## src/rtl/mem_stage_lsu_if.sv

```systemverilog
// Memory-stage LSU signal bundle: M-stage access inputs, data-bus handshake and load writeback.
// "master" is the LSU side; "slave" is the pipeline/bus environment side.
interface mem_stage_lsu_if #(
  parameter int XLEN = 2
);
  localparam int W  = 1 << (XLEN + 4);
  localparam int NB = W / 8;

  logic          i_flush;
  logic [W-1:0]  i_alu_out_m;
  logic [W-1:0]  i_haz_b_m;
  logic          i_mem_write_m;
  logic [1:0]    i_result_src_m;
  logic [2:0]    i_f3_m;
  logic          o_stall_m;
  logic          o_dbus_req;
  logic          o_dbus_we;
  logic [W-1:0]  o_dbus_addr;
  logic [W-1:0]  o_dbus_wdata;
  logic [NB-1:0] o_dbus_be;
  logic          i_dbus_gnt;
  logic          i_dbus_rvalid;
  logic [W-1:0]  i_dbus_rdata;
  logic          i_dbus_err;
  logic [W-1:0]  o_load_data_m;
  logic          o_load_valid_m;
  logic [3:0]    o_exception_code_m;

  modport master (
    input  i_flush, i_alu_out_m, i_haz_b_m, i_mem_write_m, i_result_src_m, i_f3_m,
    input  i_dbus_gnt, i_dbus_rvalid, i_dbus_rdata, i_dbus_err,
    output o_stall_m, o_dbus_req, o_dbus_we, o_dbus_addr, o_dbus_wdata, o_dbus_be,
    output o_load_data_m, o_load_valid_m, o_exception_code_m
  );

  modport slave (
    output i_flush, i_alu_out_m, i_haz_b_m, i_mem_write_m, i_result_src_m, i_f3_m,
    output i_dbus_gnt, i_dbus_rvalid, i_dbus_rdata, i_dbus_err,
    input  o_stall_m, o_dbus_req, o_dbus_we, o_dbus_addr, o_dbus_wdata, o_dbus_be,
    input  o_load_data_m, o_load_valid_m, o_exception_code_m
  );
endinterface

```

## src/rtl/mem_stage_lsu.sv

```systemverilog
// Memory-stage load/store unit: runs one data-bus access per M-stage load/store,
// stalls the pipeline while it is outstanding, aligns/extends load data and reports exceptions.
module mem_stage_lsu #(
  parameter int XLEN = 2
) (
  input logic            i_clk,
  input logic            i_rst,
  mem_stage_lsu_if.master bus
);
  localparam int W    = 1 << (XLEN + 4);
  localparam int NB   = W / 8;
  localparam int OFFW = XLEN + 1;

  typedef enum logic [1:0] {IDLE, REQ, RESP, DONE} state_t;

  state_t          state;
  logic            req;
  logic            we;
  logic [W-1:0]    addr;
  logic [W-1:0]    wdata;
  logic [NB-1:0]   be;
  logic [OFFW-1:0] off_reg;
  logic [2:0]      f3_reg;
  logic            store_reg;
  logic            killed;
  logic            load_valid;
  logic [W-1:0]    load_data;
  logic [3:0]      fault_code;

  logic            is_store;
  logic            is_load;
  logic            access;
  logic            misaligned;
  logic            start;
  logic [2:0]      align_mask;
  logic [3:0]      size_bytes;
  logic [OFFW-1:0] offset;
  logic [NB-1:0]   size_mask;
  logic [NB-1:0]   be_next;
  logic [W-1:0]    wdata_next;
  logic [3:0]      size_reg;
  logic [7:0]      size_bits;
  logic [W-1:0]    shifted;
  logic [W-1:0]    extended;
  logic            sign_bit;
  logic [3:0]      exc_code;

  // Store wins when both store and load are flagged.
  assign is_store   = bus.i_mem_write_m;
  assign is_load    = ~bus.i_mem_write_m & (bus.i_result_src_m == 2'b01);
  assign access     = is_store | is_load;
  assign size_bytes = 4'd1 << bus.i_f3_m[1:0];
  assign offset     = bus.i_alu_out_m[OFFW-1:0];

  always_comb begin
    align_mask = 3'b111;
    case (bus.i_f3_m[1:0])
      2'b00:   align_mask = 3'b000;
      2'b01:   align_mask = 3'b001;
      2'b10:   align_mask = 3'b011;
      default: align_mask = 3'b111;
    endcase
  end

  // A doubleword on a 32-bit bus cannot be performed, so it is reported as misaligned.
  assign misaligned = ((XLEN == 1) && (bus.i_f3_m[1:0] == 2'b11)) ||
                      ((bus.i_alu_out_m[2:0] & align_mask) != 3'b000);
  assign start      = (state == IDLE) & access & ~misaligned & ~bus.i_flush;

  generate
    for (genvar gi = 0; gi < NB; gi++) begin : g_size_mask
      assign size_mask[gi] = (4'(gi) < size_bytes);
    end
  endgenerate

  assign be_next    = size_mask << offset;
  assign wdata_next = bus.i_haz_b_m << {offset, 3'b000};

  // Load alignment: move the addressed lane down to bit 0, then extend past the access size.
  assign size_reg  = 4'd1 << f3_reg[1:0];
  assign size_bits = {1'b0, size_reg, 3'b000};
  assign shifted   = bus.i_dbus_rdata >> {off_reg, 3'b000};

  always_comb begin
    sign_bit = 1'b0;
    case (f3_reg[1:0])
      2'b00:   sign_bit = shifted[7];
      2'b01:   sign_bit = shifted[15];
      2'b10:   sign_bit = shifted[31];
      default: sign_bit = shifted[W-1];
    endcase
    sign_bit = sign_bit & ~f3_reg[2];
  end

  generate
    for (genvar gi = 0; gi < W; gi++) begin : g_extend
      assign extended[gi] = (8'(gi) < size_bits) ? shifted[gi] : sign_bit;
    end
  endgenerate

  always_ff @(posedge i_clk or posedge i_rst) begin
    if (i_rst) begin
      state      <= IDLE;
      req        <= 1'b0;
      we         <= 1'b0;
      addr       <= '0;
      wdata      <= '0;
      be         <= '0;
      off_reg    <= '0;
      f3_reg     <= '0;
      store_reg  <= 1'b0;
      killed     <= 1'b0;
      load_valid <= 1'b0;
      load_data  <= '0;
      fault_code <= 4'hF;
    end else begin
      load_valid <= 1'b0;
      case (state)
        IDLE: begin
          if (start) begin
            state     <= REQ;
            req       <= 1'b1;
            we        <= is_store;
            addr      <= {bus.i_alu_out_m[W-1:OFFW], {OFFW{1'b0}}};
            wdata     <= wdata_next;
            be        <= be_next;
            off_reg   <= offset;
            f3_reg    <= bus.i_f3_m;
            store_reg <= is_store;
            killed    <= 1'b0;
          end
        end
        REQ: begin
          if (bus.i_dbus_gnt) begin
            // Once granted the bus owes a response, so a flush only marks the access dead.
            state  <= RESP;
            req    <= 1'b0;
            be     <= '0;
            killed <= bus.i_flush;
          end else if (bus.i_flush) begin
            state <= IDLE;
            req   <= 1'b0;
            be    <= '0;
          end
        end
        RESP: begin
          if (bus.i_flush) begin
            killed <= 1'b1;
          end
          if (bus.i_dbus_rvalid) begin
            state      <= DONE;
            fault_code <= 4'hF;
            if (!(killed || bus.i_flush)) begin
              if (bus.i_dbus_err) begin
                fault_code <= store_reg ? 4'd7 : 4'd5;
              end else if (!store_reg) begin
                load_data  <= extended;
                load_valid <= 1'b1;
              end
            end
          end
        end
        DONE: begin
          state      <= IDLE;
          fault_code <= 4'hF;
        end
        default: state <= IDLE;
      endcase
    end
  end

  always_comb begin
    exc_code = 4'hF;
    if (state == DONE) begin
      exc_code = fault_code;
    end else if ((state == IDLE) && access && misaligned && !i_rst) begin
      exc_code = is_store ? 4'd6 : 4'd4;
    end
  end

  assign bus.o_stall_m          = start | (state == REQ) | (state == RESP);
  assign bus.o_dbus_req         = req;
  assign bus.o_dbus_we          = we;
  assign bus.o_dbus_addr        = addr;
  assign bus.o_dbus_wdata       = wdata;
  assign bus.o_dbus_be          = be;
  assign bus.o_load_data_m      = load_data;
  assign bus.o_load_valid_m     = load_valid;
  assign bus.o_exception_code_m = exc_code;
endmodule

```

## src/flat_wrapper.sv

```systemverilog
// flat-port wrapper written by rule: the top's interface ports become plain ports
module mem_stage_lsu_flat 
#(
  parameter int XLEN = 2
)
  (i_clk, i_rst, bus_i_flush, bus_i_alu_out_m, bus_i_haz_b_m, bus_i_mem_write_m, bus_i_result_src_m, bus_i_f3_m, bus_i_dbus_gnt, bus_i_dbus_rvalid, bus_i_dbus_rdata, bus_i_dbus_err, bus_o_stall_m, bus_o_dbus_req, bus_o_dbus_we, bus_o_dbus_addr, bus_o_dbus_wdata, bus_o_dbus_be, bus_o_load_data_m, bus_o_load_valid_m, bus_o_exception_code_m);
  mem_stage_lsu_if #(.XLEN(XLEN)) bus_i ();
  input logic i_clk;
  input logic i_rst;
  input wire logic [$bits(bus_i.i_flush)-1:0] bus_i_flush;
  input wire logic [$bits(bus_i.i_alu_out_m)-1:0] bus_i_alu_out_m;
  input wire logic [$bits(bus_i.i_haz_b_m)-1:0] bus_i_haz_b_m;
  input wire logic [$bits(bus_i.i_mem_write_m)-1:0] bus_i_mem_write_m;
  input wire logic [$bits(bus_i.i_result_src_m)-1:0] bus_i_result_src_m;
  input wire logic [$bits(bus_i.i_f3_m)-1:0] bus_i_f3_m;
  input wire logic [$bits(bus_i.i_dbus_gnt)-1:0] bus_i_dbus_gnt;
  input wire logic [$bits(bus_i.i_dbus_rvalid)-1:0] bus_i_dbus_rvalid;
  input wire logic [$bits(bus_i.i_dbus_rdata)-1:0] bus_i_dbus_rdata;
  input wire logic [$bits(bus_i.i_dbus_err)-1:0] bus_i_dbus_err;
  output wire logic [$bits(bus_i.o_stall_m)-1:0] bus_o_stall_m;
  output wire logic [$bits(bus_i.o_dbus_req)-1:0] bus_o_dbus_req;
  output wire logic [$bits(bus_i.o_dbus_we)-1:0] bus_o_dbus_we;
  output wire logic [$bits(bus_i.o_dbus_addr)-1:0] bus_o_dbus_addr;
  output wire logic [$bits(bus_i.o_dbus_wdata)-1:0] bus_o_dbus_wdata;
  output wire logic [$bits(bus_i.o_dbus_be)-1:0] bus_o_dbus_be;
  output wire logic [$bits(bus_i.o_load_data_m)-1:0] bus_o_load_data_m;
  output wire logic [$bits(bus_i.o_load_valid_m)-1:0] bus_o_load_valid_m;
  output wire logic [$bits(bus_i.o_exception_code_m)-1:0] bus_o_exception_code_m;
  assign bus_i.i_flush = bus_i_flush;
  assign bus_i.i_alu_out_m = bus_i_alu_out_m;
  assign bus_i.i_haz_b_m = bus_i_haz_b_m;
  assign bus_i.i_mem_write_m = bus_i_mem_write_m;
  assign bus_i.i_result_src_m = bus_i_result_src_m;
  assign bus_i.i_f3_m = bus_i_f3_m;
  assign bus_i.i_dbus_gnt = bus_i_dbus_gnt;
  assign bus_i.i_dbus_rvalid = bus_i_dbus_rvalid;
  assign bus_i.i_dbus_rdata = bus_i_dbus_rdata;
  assign bus_i.i_dbus_err = bus_i_dbus_err;
  assign bus_o_stall_m = bus_i.o_stall_m;
  assign bus_o_dbus_req = bus_i.o_dbus_req;
  assign bus_o_dbus_we = bus_i.o_dbus_we;
  assign bus_o_dbus_addr = bus_i.o_dbus_addr;
  assign bus_o_dbus_wdata = bus_i.o_dbus_wdata;
  assign bus_o_dbus_be = bus_i.o_dbus_be;
  assign bus_o_load_data_m = bus_i.o_load_data_m;
  assign bus_o_load_valid_m = bus_i.o_load_valid_m;
  assign bus_o_exception_code_m = bus_i.o_exception_code_m;
  mem_stage_lsu #(.XLEN(XLEN)) u_core (.i_clk(i_clk), .i_rst(i_rst), .bus(bus_i));
endmodule
```

## config.mk

```make
export PLATFORM = asap7
export DESIGN_NAME = mem_stage_lsu_flat
export DESIGN_NICKNAME = d
export VERILOG_FILES = /design/src/rtl/mem_stage_lsu_if.sv /design/src/rtl/mem_stage_lsu.sv /design/src/flat_wrapper.sv
export SDC_FILE = /design/constraint.sdc
export NUM_CORES = 1
export LEC_CHECK = 0
export BUFFER_PORTS_ARGS = -buffer_cell BUFx2_ASAP7_75t_R
export CAP_MARGIN = 20
export CORE_MARGIN = 1.2
export CORE_UTILIZATION = 59
export CORNER = BC
export CTS_BUF_LIST = BUFx16f_ASAP7_75t_R
export DETAILED_ROUTE_END_ITERATION = 8
export GPL_TIMING_DRIVEN = 0
export PLACE_DENSITY_LB_ADDON = 0.12
export SLEW_MARGIN = 20
export SYNTH_ARGS = -nofsm -noshare
export SYNTH_HDL_FRONTEND = slang
export SYNTH_SLANG_ARGS = --single-unit
```

## constraint.sdc

```tcl
# times in ps, capacitances in fF
create_clock -name i_clk -period 1590 [get_ports i_clk]
set_input_delay 318 -clock i_clk [delete_from_list [all_inputs] [get_ports i_clk]]
set_output_delay 318 -clock i_clk [all_outputs]
set_load 2 [all_outputs]
```

## asap7_excerpts/config.mk

```make
# Some lines of asap7/config.mk
# The design's config.mk overrides what is set with ?=.
export DONT_USE_CELLS          = *x1p*_ASAP7* *xp*_ASAP7*
export DONT_USE_CELLS          += SDF* ICG*
export MIN_ROUTING_LAYER       ?= M2
export MIN_CLK_ROUTING_LAYER   ?= M4
export MAX_ROUTING_LAYER       ?= M7
```

## asap7_excerpts/tech.lef

```lef
# Some lines of asap7/lef/asap7_tech_1x_201209.lef
LAYER M2
  TYPE ROUTING ;
  DIRECTION HORIZONTAL ;
  WIDTH 0.018 ;
  PITCH 0.045 0.036 ;
END M2
LAYER M3
  TYPE ROUTING ;
  DIRECTION VERTICAL ;
  PITCH 0.036 ;
  WIDTH 0.018 ;
END M3
LAYER M4
  TYPE ROUTING ;
  DIRECTION HORIZONTAL ;
  PITCH 0.048 ;
  WIDTH 0.024 ;
END M4
LAYER M5
  TYPE ROUTING ;
  DIRECTION VERTICAL ;
  PITCH 0.048 ;
  WIDTH 0.024 ;
END M5
LAYER M6
  TYPE ROUTING ;
  DIRECTION HORIZONTAL ;
  PITCH 0.064 ;
  WIDTH 0.032 ;
END M6
LAYER M7
  TYPE ROUTING ;
  DIRECTION VERTICAL ;
  PITCH 0.064 ;
  WIDTH 0.032 ;
  TYPE ROUTING ;
  DIRECTION VERTICAL ;
END M7
# Some lines of asap7/lef/asap7sc7p5t_28_R_1x_220121a.lef
SITE asap7sc7p5t
  CLASS CORE ;
  SIZE 0.054 BY 0.270 ;
END asap7sc7p5t
```

## asap7_excerpts/setRC.tcl

```tcl
# Some lines of asap7/setRC.tcl
# kohm/um and fF/um, for estimates until the routed wires are extracted.
set_layer_rc -layer M2 -resistance 4.62311E-02 -capacitance 1.84542E-01
set_layer_rc -layer M3 -resistance 3.63251E-02 -capacitance 1.53955E-01
set_layer_rc -layer M4 -resistance 2.03083E-02 -capacitance 1.89434E-01
set_layer_rc -layer M5 -resistance 1.93005E-02 -capacitance 1.71593E-01
set_layer_rc -layer M6 -resistance 1.18619E-02 -capacitance 1.76146E-01
set_layer_rc -layer M7 -resistance 1.25311E-02 -capacitance 1.47030E-01
set_wire_rc -signal -resistance 3.23151E-02 -capacitance 1.73323E-01
set_wire_rc -clock -resistance 5.13971E-02 -capacitance 1.44549E-01
```

## asap7_excerpts/cells.lib

```liberty
/* An excerpt, not the whole library; the values are those that the flow read. It holds, for a
   selection of cell families, the type with the most instances after synthesis. Some cells of the
   worst setup path after synthesis are included. Some of that path's arcs have their delay table,
   with only the index points near the path's slews and loads. Where several tables fit an arc's
   edges, the slowest sets its delay; tables that set no delay on this path are left out. All files
   have the units and conditions of the first. Other cells, attributes and tables are omitted. */
/* asap7/lib/NLDM/asap7sc7p5t_AO_RVT_FF_nldm_211120.lib.gz */
library (asap7sc7p5t_AO_RVT_FF_nldm_211120) {
  delay_model : table_lookup;
  capacitive_load_unit (1,ff);
  leakage_power_unit : "1pW";
  time_unit : "1ps";
  voltage_unit : "1V";
  input_threshold_pct_fall : 50;
  input_threshold_pct_rise : 50;
  nom_temperature : 0;
  nom_voltage : 0.77;
  output_threshold_pct_fall : 50;
  output_threshold_pct_rise : 50;
  slew_lower_threshold_pct_fall : 10;
  slew_lower_threshold_pct_rise : 10;
  slew_upper_threshold_pct_fall : 90;
  slew_upper_threshold_pct_rise : 90;
  operating_conditions (PVT_0P77V_0C) {
    process : 1;
    temperature : 0;
    voltage : 0.77;
  }
  lu_table_template (delay_template_7x7_x1) {
    variable_1 : input_net_transition;
    variable_2 : total_output_net_capacitance;
  }
  cell (AO21x1_ASAP7_75t_R) {
    area : 0.08748;
    leakage_power () {
      value : 82.0151;
    }
    pin (Y) {
      direction : output;
      function : "(A1 * A2) + (B)";
    }
    pin (A1) {
      direction : input;
      capacitance : 0.620008;
    }
    pin (A2) {
      direction : input;
      capacitance : 0.634173;
    }
    pin (B) {
      direction : input;
      capacitance : 0.634463;
    }
  }
  cell (AOI22x1_ASAP7_75t_R) {
    area : 0.1458;
    pin (Y) {
      direction : output;
      function : "(!A1 * !B1) + (!A1 * !B2) + (!A2 * !B1) + (!A2 * !B2)";
      timing () {
        related_pin : "B1";
        timing_sense : negative_unate;
        timing_type : combinational;
        when : "(!A1 * !A2 * B2)";
        cell_fall (delay_template_7x7_x1) {
          index_1 ("40, 80");
          index_2 ("1.44, 2.88");
          values ( \
            "13.8051, 17.5339", \
            "17.1733, 21.6688" \
          );
        }
      }
    }
    pin (A1) {
      direction : input;
      capacitance : 1.19891;
    }
    pin (A2) {
      direction : input;
      capacitance : 1.33496;
    }
    pin (B1) {
      direction : input;
      capacitance : 1.10319;
    }
    pin (B2) {
      direction : input;
      capacitance : 1.24856;
    }
  }
}
/* asap7/lib/NLDM/asap7sc7p5t_INVBUF_RVT_FF_nldm_220122.lib.gz */
library (asap7sc7p5t_INVBUF_RVT_FF_nldm_211120) {
  lu_table_template (delay_template_7x7_x1) {
    variable_1 : input_net_transition;
    variable_2 : total_output_net_capacitance;
  }
  cell (INVx1_ASAP7_75t_R) {
    area : 0.04374;
    leakage_power () {
      value : 32.6162;
    }
    pin (Y) {
      direction : output;
      function : "!A";
      timing () {
        related_pin : "A";
        timing_sense : negative_unate;
        timing_type : combinational;
        cell_rise (delay_template_7x7_x1) {
          index_1 ("5, 10");
          index_2 ("11.52, 23.04, 46.08");
          values ( \
            "33.611, 63.8098, 124.057", \
            "35.2695, 65.3812, 125.717" \
          );
        }
      }
    }
    pin (A) {
      direction : input;
      capacitance : 0.683716;
    }
  }
}
/* asap7/lib/NLDM/asap7sc7p5t_SIMPLE_RVT_FF_nldm_211120.lib.gz */
library (asap7sc7p5t_SIMPLE_RVT_FF_nldm_250407) {
  lu_table_template (delay_template_7x7) {
    variable_1 : input_net_transition;
    variable_2 : total_output_net_capacitance;
  }
  cell (AND5x1_ASAP7_75t_R) {
    area : 0.11664;
    pin (Y) {
      direction : output;
      function : "(A * B * C * D * E)";
      timing () {
        related_pin : "C";
        timing_sense : positive_unate;
        timing_type : combinational;
        cell_rise (delay_template_7x7) {
          index_1 ("160, 320");
          index_2 ("5.76, 11.52, 23.04");
          values ( \
            "57.4804, 73.706, 104.501", \
            "65.9414, 82.4223, 113.256" \
          );
        }
      }
    }
    pin (A) {
      direction : input;
      capacitance : 0.565781;
    }
    pin (B) {
      direction : input;
      capacitance : 0.521039;
    }
    pin (C) {
      direction : input;
      capacitance : 0.519626;
    }
    pin (D) {
      direction : input;
      capacitance : 0.519304;
    }
    pin (E) {
      direction : input;
      capacitance : 0.560405;
    }
  }
}
/* asap7/lib/NLDM/asap7sc7p5t_SEQ_RVT_FF_nldm_220123.lib */
library (asap7sc7p5t_SEQ_RVT_FF_nldm_220123) {
  cell (DFFASRHQNx1_ASAP7_75t_R) {
    area : 0.37908;
    leakage_power () {
      value : 190.671;
    }
    pin (QN) {
      direction : output;
      function : "IQN";
    }
    pin (CLK) {
      direction : input;
      capacitance : 0.503152;
    }
    pin (D) {
      direction : input;
      capacitance : 0.623429;
    }
    pin (RESETN) {
      direction : input;
      capacitance : 0.802909;
    }
    pin (SETN) {
      direction : input;
      capacitance : 1.16446;
    }
    ff (IQN,IQNN) {
      clear : "!SETN";
      clocked_on : "CLK";
      next_state : "!D";
      preset : "!RESETN";
    }
  }
}
```

# ---- Word level (Yosys, flattened, before mapping)
# Index checks and enable logic that the tools add are counted.
dict set report classes {
  magnitude_cmp 72
  mux 96
  reduce_logical 18
  mul 0
  eq_ne 13
  n_shift 5
  n_div 0
  n_addsub 0
  bitwise_logic 16
}
# cell count
set ops {}
lappend ops {{< comparator 6 x 7 -> 1 bit, first input constant} 32}
lappend ops {{< comparator 5 x 7 -> 1 bit, first input constant} 16}
lappend ops {{2-to-1 mux 1 bit} 75}
lappend ops {{<< shifter 64 x 6 -> 64 bit} 1}
lappend ops {{>> shifter 64 x 6 -> 64 bit} 1}
lappend ops {{< comparator 4 x 7 -> 1 bit, first input constant} 8}
lappend ops {{< comparator 3 x 7 -> 1 bit, first input constant} 4}
lappend ops {{2-to-1 mux 8 bit} 3}
lappend ops {{2-to-1 mux 4 bit} 5}
lappend ops {{< comparator 3 x 4 -> 1 bit, first input constant} 4}
lappend ops {{case mux 8 bit (2 select lines)} 1}
lappend ops {{< comparator 1 x 7 -> 1 bit, first input constant} 2}
lappend ops {{< comparator 2 x 7 -> 1 bit, first input constant} 2}
lappend ops {{2-to-1 mux 2 bit} 6}
lappend ops {{case mux 3 bit (3 select lines)} 1}
lappend ops {{== test 2 x 1 -> 1 bit, second input constant} 4}
lappend ops {{== test 2 bit, second input constant} 4}
lappend ops {{< comparator 1 x 4 -> 1 bit, first input constant} 2}
lappend ops {{< comparator 2 x 4 -> 1 bit, first input constant} 2}
lappend ops {{case mux 2 bit (4 select lines)} 1}
lappend ops {{case mux 4 bit (2 select lines)} 1}
lappend ops {{<< shifter 1 x 2 -> 4 bit, first input constant} 2}
lappend ops {{<< shifter 8 x 3 -> 8 bit} 1}
lappend ops {{inverter 1 bit} 7}
lappend ops {{18 further kinds} 35}
dict set report word_totals {
  latch_bits 0
  regBits 213
  mem_bits_rw 0
  rom_bits 0
  memories 0
}

# ---- Depth between registers and ports, before layout
dict set report depth {
  ltp_word 9
  depth_mapped 9
  mapped_depth_nobuf 7
}

# ---- Worst setup path before layout
# Ideal clock, no wire load.
dict set report synth_path {
  path_kind {input-to-output}
  from {input i_rst}
  to {output bus_o_exception_code_m[1]}
  cell_stages 3
  t_arrival_ps 875.0
  path_slack_ps 397.0
  path_buffers 0
  required_time_ps 1272.0
  path_cell_list {INVx1 AND5x1 AOI22x1}
}
dict set report synth_between {
  elab_chain_cells 4
}
# item line_no
set synth_lines {}
lappend synth_lines {{start: declaration} flat_wrapper.sv:9} ;# input logic i_rst;
lappend synth_lines {{logical NOT 1 bit (no line)} --}
lappend synth_lines {{logical AND 1 bit} mem_stage_lsu.sv:176} ;# end else if ((state == IDLE) && access && misaligned && !i_rst) begin
lappend synth_lines {{2-to-1 mux 4 bit} mem_stage_lsu.sv:176}
lappend synth_lines {{2-to-1 mux 4 bit} mem_stage_lsu.sv:174} ;# if (state == DONE) begin
lappend synth_lines {{end: declaration} flat_wrapper.sv:28} ;# output wire logic [$bits(bus_i.o_exception_code_m)-1:0] bus_o_exception_code_m;
# No other way between the ends.

# ---- Worst setup path in the final report
dict set report layout_path {
  from {input bus_i_alu_out_m[0]}
  to {output bus_o_stall_m}
}
dict set report layout_between {
  elab_chain_cells 7
}
# item line_no
set layout_lines {}
lappend layout_lines {{start: declaration} flat_wrapper.sv:11} ;# input wire logic [$bits(bus_i.i_alu_out_m)-1:0] bus_i_alu_out_m;
lappend layout_lines {{bitwise AND 3 bit} mem_stage_lsu.sv:67} ;# ((bus.i_alu_out_m[2:0] & align_mask) != 3'b000);
lappend layout_lines {{nonzero test 3 bit} mem_stage_lsu.sv:67}
lappend layout_lines {{inverter 1 bit} mem_stage_lsu.sv:68} ;# assign start = (state == IDLE) & access & ~misaligned & ~bus.i_flush;
lappend layout_lines {{bitwise AND 1 bit (2 in a row)} mem_stage_lsu.sv:68}
lappend layout_lines {{OR 1 bit (2 in a row)} mem_stage_lsu.sv:181} ;# assign bus.o_stall_m = start | (state == REQ) | (state == RESP);
lappend layout_lines {{end: declaration} flat_wrapper.sv:20} ;# output wire logic [$bits(bus_i.o_stall_m)-1:0] bus_o_stall_m;
# No other way between the ends.

# ---- Cells and area after synthesis, for the excerpt's cell types
# cell count total_area_um2
set synth_cell_usage {}
lappend synth_cell_usage {INVx1 280 12.247}
lappend synth_cell_usage {DFFASRHQNx1 211 79.986}
lappend synth_cell_usage {AO21x1 139 12.160}
lappend synth_cell_usage {AOI22x1 20 2.916}
lappend synth_cell_usage {AND5x1 2 0.233}
lappend synth_cell_usage {{types not in the excerpt (31)} 896 91.956}
lappend synth_cell_usage {total 1548 199.498}

# ---- Cell delays on the worst setup path before layout
# Ideal clock, no wire load.
dict set report synth_path_start {
  path_kind {input-to-output}
  input_arrival_ps 318.0
}
# cell pins edges in_slew_ps load_cap_fF cell_delay_ps out_arrival_ps
set synth_path_arcs {}
lappend synth_path_arcs {INVx1 {A -> Y} {fall -> rise} 0.0 170.65 447.7 765.7}
lappend synth_path_arcs {AND5x1 {C -> Y} {rise -> rise} 1009.2 3.03 94.0 859.7}
lappend synth_path_arcs {AOI22x1 {B1 -> Y} {rise -> fall} 40.1 2.00 15.3 875.0}
dict set report synth_capture {
  t_arrival_ps 875.0
  required_time_ps 1272.0
  path_slack_ps 397.0
}

==> flow_summary.json <==
{
  "status": "finished clean",
  "nets": 2389,
  "max_freq_ghz": 1.210,
  "drive_above_1_share": 0.4502,
  "crit_arrival_ps": 508,
  "whs_ps": 38.48,
  "max_slew_margin": 0.6376,
  "ir_drop_mv": 1.341,
  "cp-start-kind": "input port",
  "power.switching_w": 0.0004504,
  "syn_to_final_growth_pct": 24.42,
  "whs_path_depth": 1,
  "synthCells": 1548,
  "dpl.hpwl_mm": 4.808,
  "intPower_w": 0.0006976,
  "via_per_inst": 7.576,
  "start_util": 0.6024,
  "synth_top_area_cell": "DFFASRHQNx1",
  "clock_skew_ps": 5.888,
  "synth_area_leaders": "DFFASRHQNx1 40%, OA211x2 6.7%, INVx1 6.1%, AO21x1 6.1%, OA21x2 5.7%",
  "port_buffers": 405,
  "num_rows": 67,
  "diodes": 0,
  "cts.sinks": 211,
  "period_minus_slack_ps": 826.4,
  "power_density_nw_per_um2": 4625,
  "min_path_type": "flop to flop",
  "fin_setup_tns_ps": 0,
  "slew_violations": 0,
  "cts_buffer_depth": 3,
  "vias": 17610,
  "rsz0062_at_grt": "no",
  "seqPwrFrac": 0.310,
  "crit_type": "input port to output pin",
  "clkPwrFrac": 0.131,
  "die_height_um": 20.79,
  "worst_pin_slew_ps": 116.0,
  "maxCapViolCount": 0,
  "core_um2": 331.2,
  "cts_root_buf": "BUFx16f",
  "period_share": 0.5198,
  "track_usage": 0.1605,
  "stdcell_count": 2324,
  "fillers": 1782,
  "avgSynthCellArea_um2": 0.1289,
  "utilization": 0.7496,
  "grt_start_max_net_pins": 50,
  "die_w_um": 20.79,
  "yosysSeqAreaShare": 0.4009,
  "cts_tree": "built",
  "cp.required_ps": 1272,
  "mostFrequentLayoutCell": "BUFx2",
  "wire_per_inst_um": 2.569,
  "die_area_um2": 432.1,
  "placed_cells": 2304,
  "syn_area_um2": 199.5,
  "drcViolationCount": 0,
  "hold_viol": 0,
  "holdBufCountCts": 0,
  "routabilityCongestion": 0.6424,
  "wl_mm": 5.970,
  "synth-seq-cells": 211,
  "initialDrtViolationCount": 394,
  "clkLatencyLatePin_ps": 54,
  "ios": 412,
  "combPwrFrac": 0.559,
  "leakagePower_nw": 133.2,
  "path_clk_slew_ps": 13,
  "end_kind": "output pin",
  "ctsResizeCount": 0,
  "final_area_um2": 248.2,
  "synth_warnings": 1,
  "layout_common_cells": "500 x BUFx2, 282 x INVx1, 212 x TIEHIx1",
  "cts-buffers-inserted": 13,
  "drt-pass1-iter-count": 4,
  "swShare": 0.3923,
  "grt_first_pass_wirelength_mm": 8.772,
  "finalSetupViolCount": 0,
  "ant_nets": 0,
  "synthDistinctLibCells": 36,
  "cp_max_fo": 10,
  "grt_pass1_vias": 15910,
  "place_area_um2": 243.6,
  "synth_top_area_frac": 0.4009,
  "h-tree-depth": 1,
  "overflow": 0,
  "r2r_cells": 8,
  "post-cts-setup-buffers": 0
}
power by group through the flow:
stage          sequential (W)  combinational, W  clock [W]
6_report             0.000356          0.000642   0.000150
3_5_place_dp         0.000361          0.000635          0
4_1_cts              0.000356          0.000637   0.000150
3_3_place_gp         0.000364          0.000628          0
5_1_grt              0.000360          0.000663   0.000155
2_1_floorplan        0.000358          0.000468          0
layout make-up:
class / count / area [um2] / share of cell area
buffer: 128 / 10.54 / 0.04247
clock buffer: 13 / 4.170 / 0.01680
clock inverter: 7 / 0.4957 / 0.001997
inverter: 285 / 12.60 / 0.05075
multi-input combinational: 922 / 96.32 / 0.3880
sequential: 211 / 79.99 / 0.3222
tap: 134 / 3.907 / 0.01574
tie: 215 / 9.404 / 0.03789
timing repair buffer: 409 / 30.81 / 0.1241
metrics by stage:
step	power (W)	worst slack (ps)
2_1_floorplan	0.0008262	397.0
3_3_place_gp	0.0009919	273.0
3_5_place_dp	0.0009960	764.1
4_1_cts	0.001143	763.8
5_1_grt	0.001179	758.9
6_report	0.001148	763.6
cell usage after synthesis:
master / n
OA21x2: 111
OR4x1: 1
AND5x1: 2
TIELOx1: 1
BUFx6f: 9
OA211x2: 114
DFFASRHQNx1: 211
OAI22x1: 8
AO21x1: 139
AO32x1: 6
INVx1: 280
INVx2: 4
AND5x2: 1
OR2x2: 86
OR3x1: 31
OA22x2: 42
INVx4: 1
OA31x2: 2
AND2x2: 66
NOR2x1: 30
AO221x1: 13
BUFx2: 95
AOI21x1: 64
TIEHIx1: 1
AO22x1: 33
AND2x4: 2
AOI22x1: 20
AOI211x1: 8
AND3x4: 1
AND3x1: 17
OAI21x1: 29
NAND2x2: 1
BUFx4f: 7
BUFx3: 17
AND4x1: 1
NAND2x1: 94
worst max-delay path, stage by stage:
cell and delay, ps:
BUFx2 15, BUFx2 28, AOI22x1 16, AND5x2 41, BUFx6f 23, BUFx2 27, OA21x2 21, BUFx2 16
final timing paths:
check	start	to	slack, ps
worst max-delay path	bus_i_alu_out_m[0]	bus_o_stall_m	764
worst min-delay path	u_core.bus.o_dbus_wdata[19]	u_core.bus.o_dbus_wdata[19]	38
worst max register to register	u_core.f3_reg[0]	u_core.bus.o_load_data_m[62]	1334
worst min register to register	u_core.bus.o_dbus_wdata[19]	u_core.bus.o_dbus_wdata[19]	38
max in group asynchronous	i_rst	u_core.bus.o_dbus_addr[55]	1168
min in group asynchronous	i_rst	u_core.bus.o_dbus_addr[21]	275
cell families after synthesis:
kind of cell | after synthesis | share of synthesized area
AOI/OAI and AO/OA | 589 | 0.3338
other | 2 | 0.0004385
and+or+nand+nor | 333 | 0.1489
buffers and inverters | 413 | 0.1158
DFF | 211 | 0.4009
metal layers:
metal / global-route usage / routed length (um) / vias up
M7: 0 / 0 / -
M2: 0.3361 / 1712 / 9196
M4: 0.06045 / 975 / 362
M5: 0.06140 / 418 / 2
M1: - / - / 6207
M3: 0.3288 / 2858 / 1839
M6: 0.001450 / 5 / 0
No activity file was read; power rests on OpenSTA's default activity.
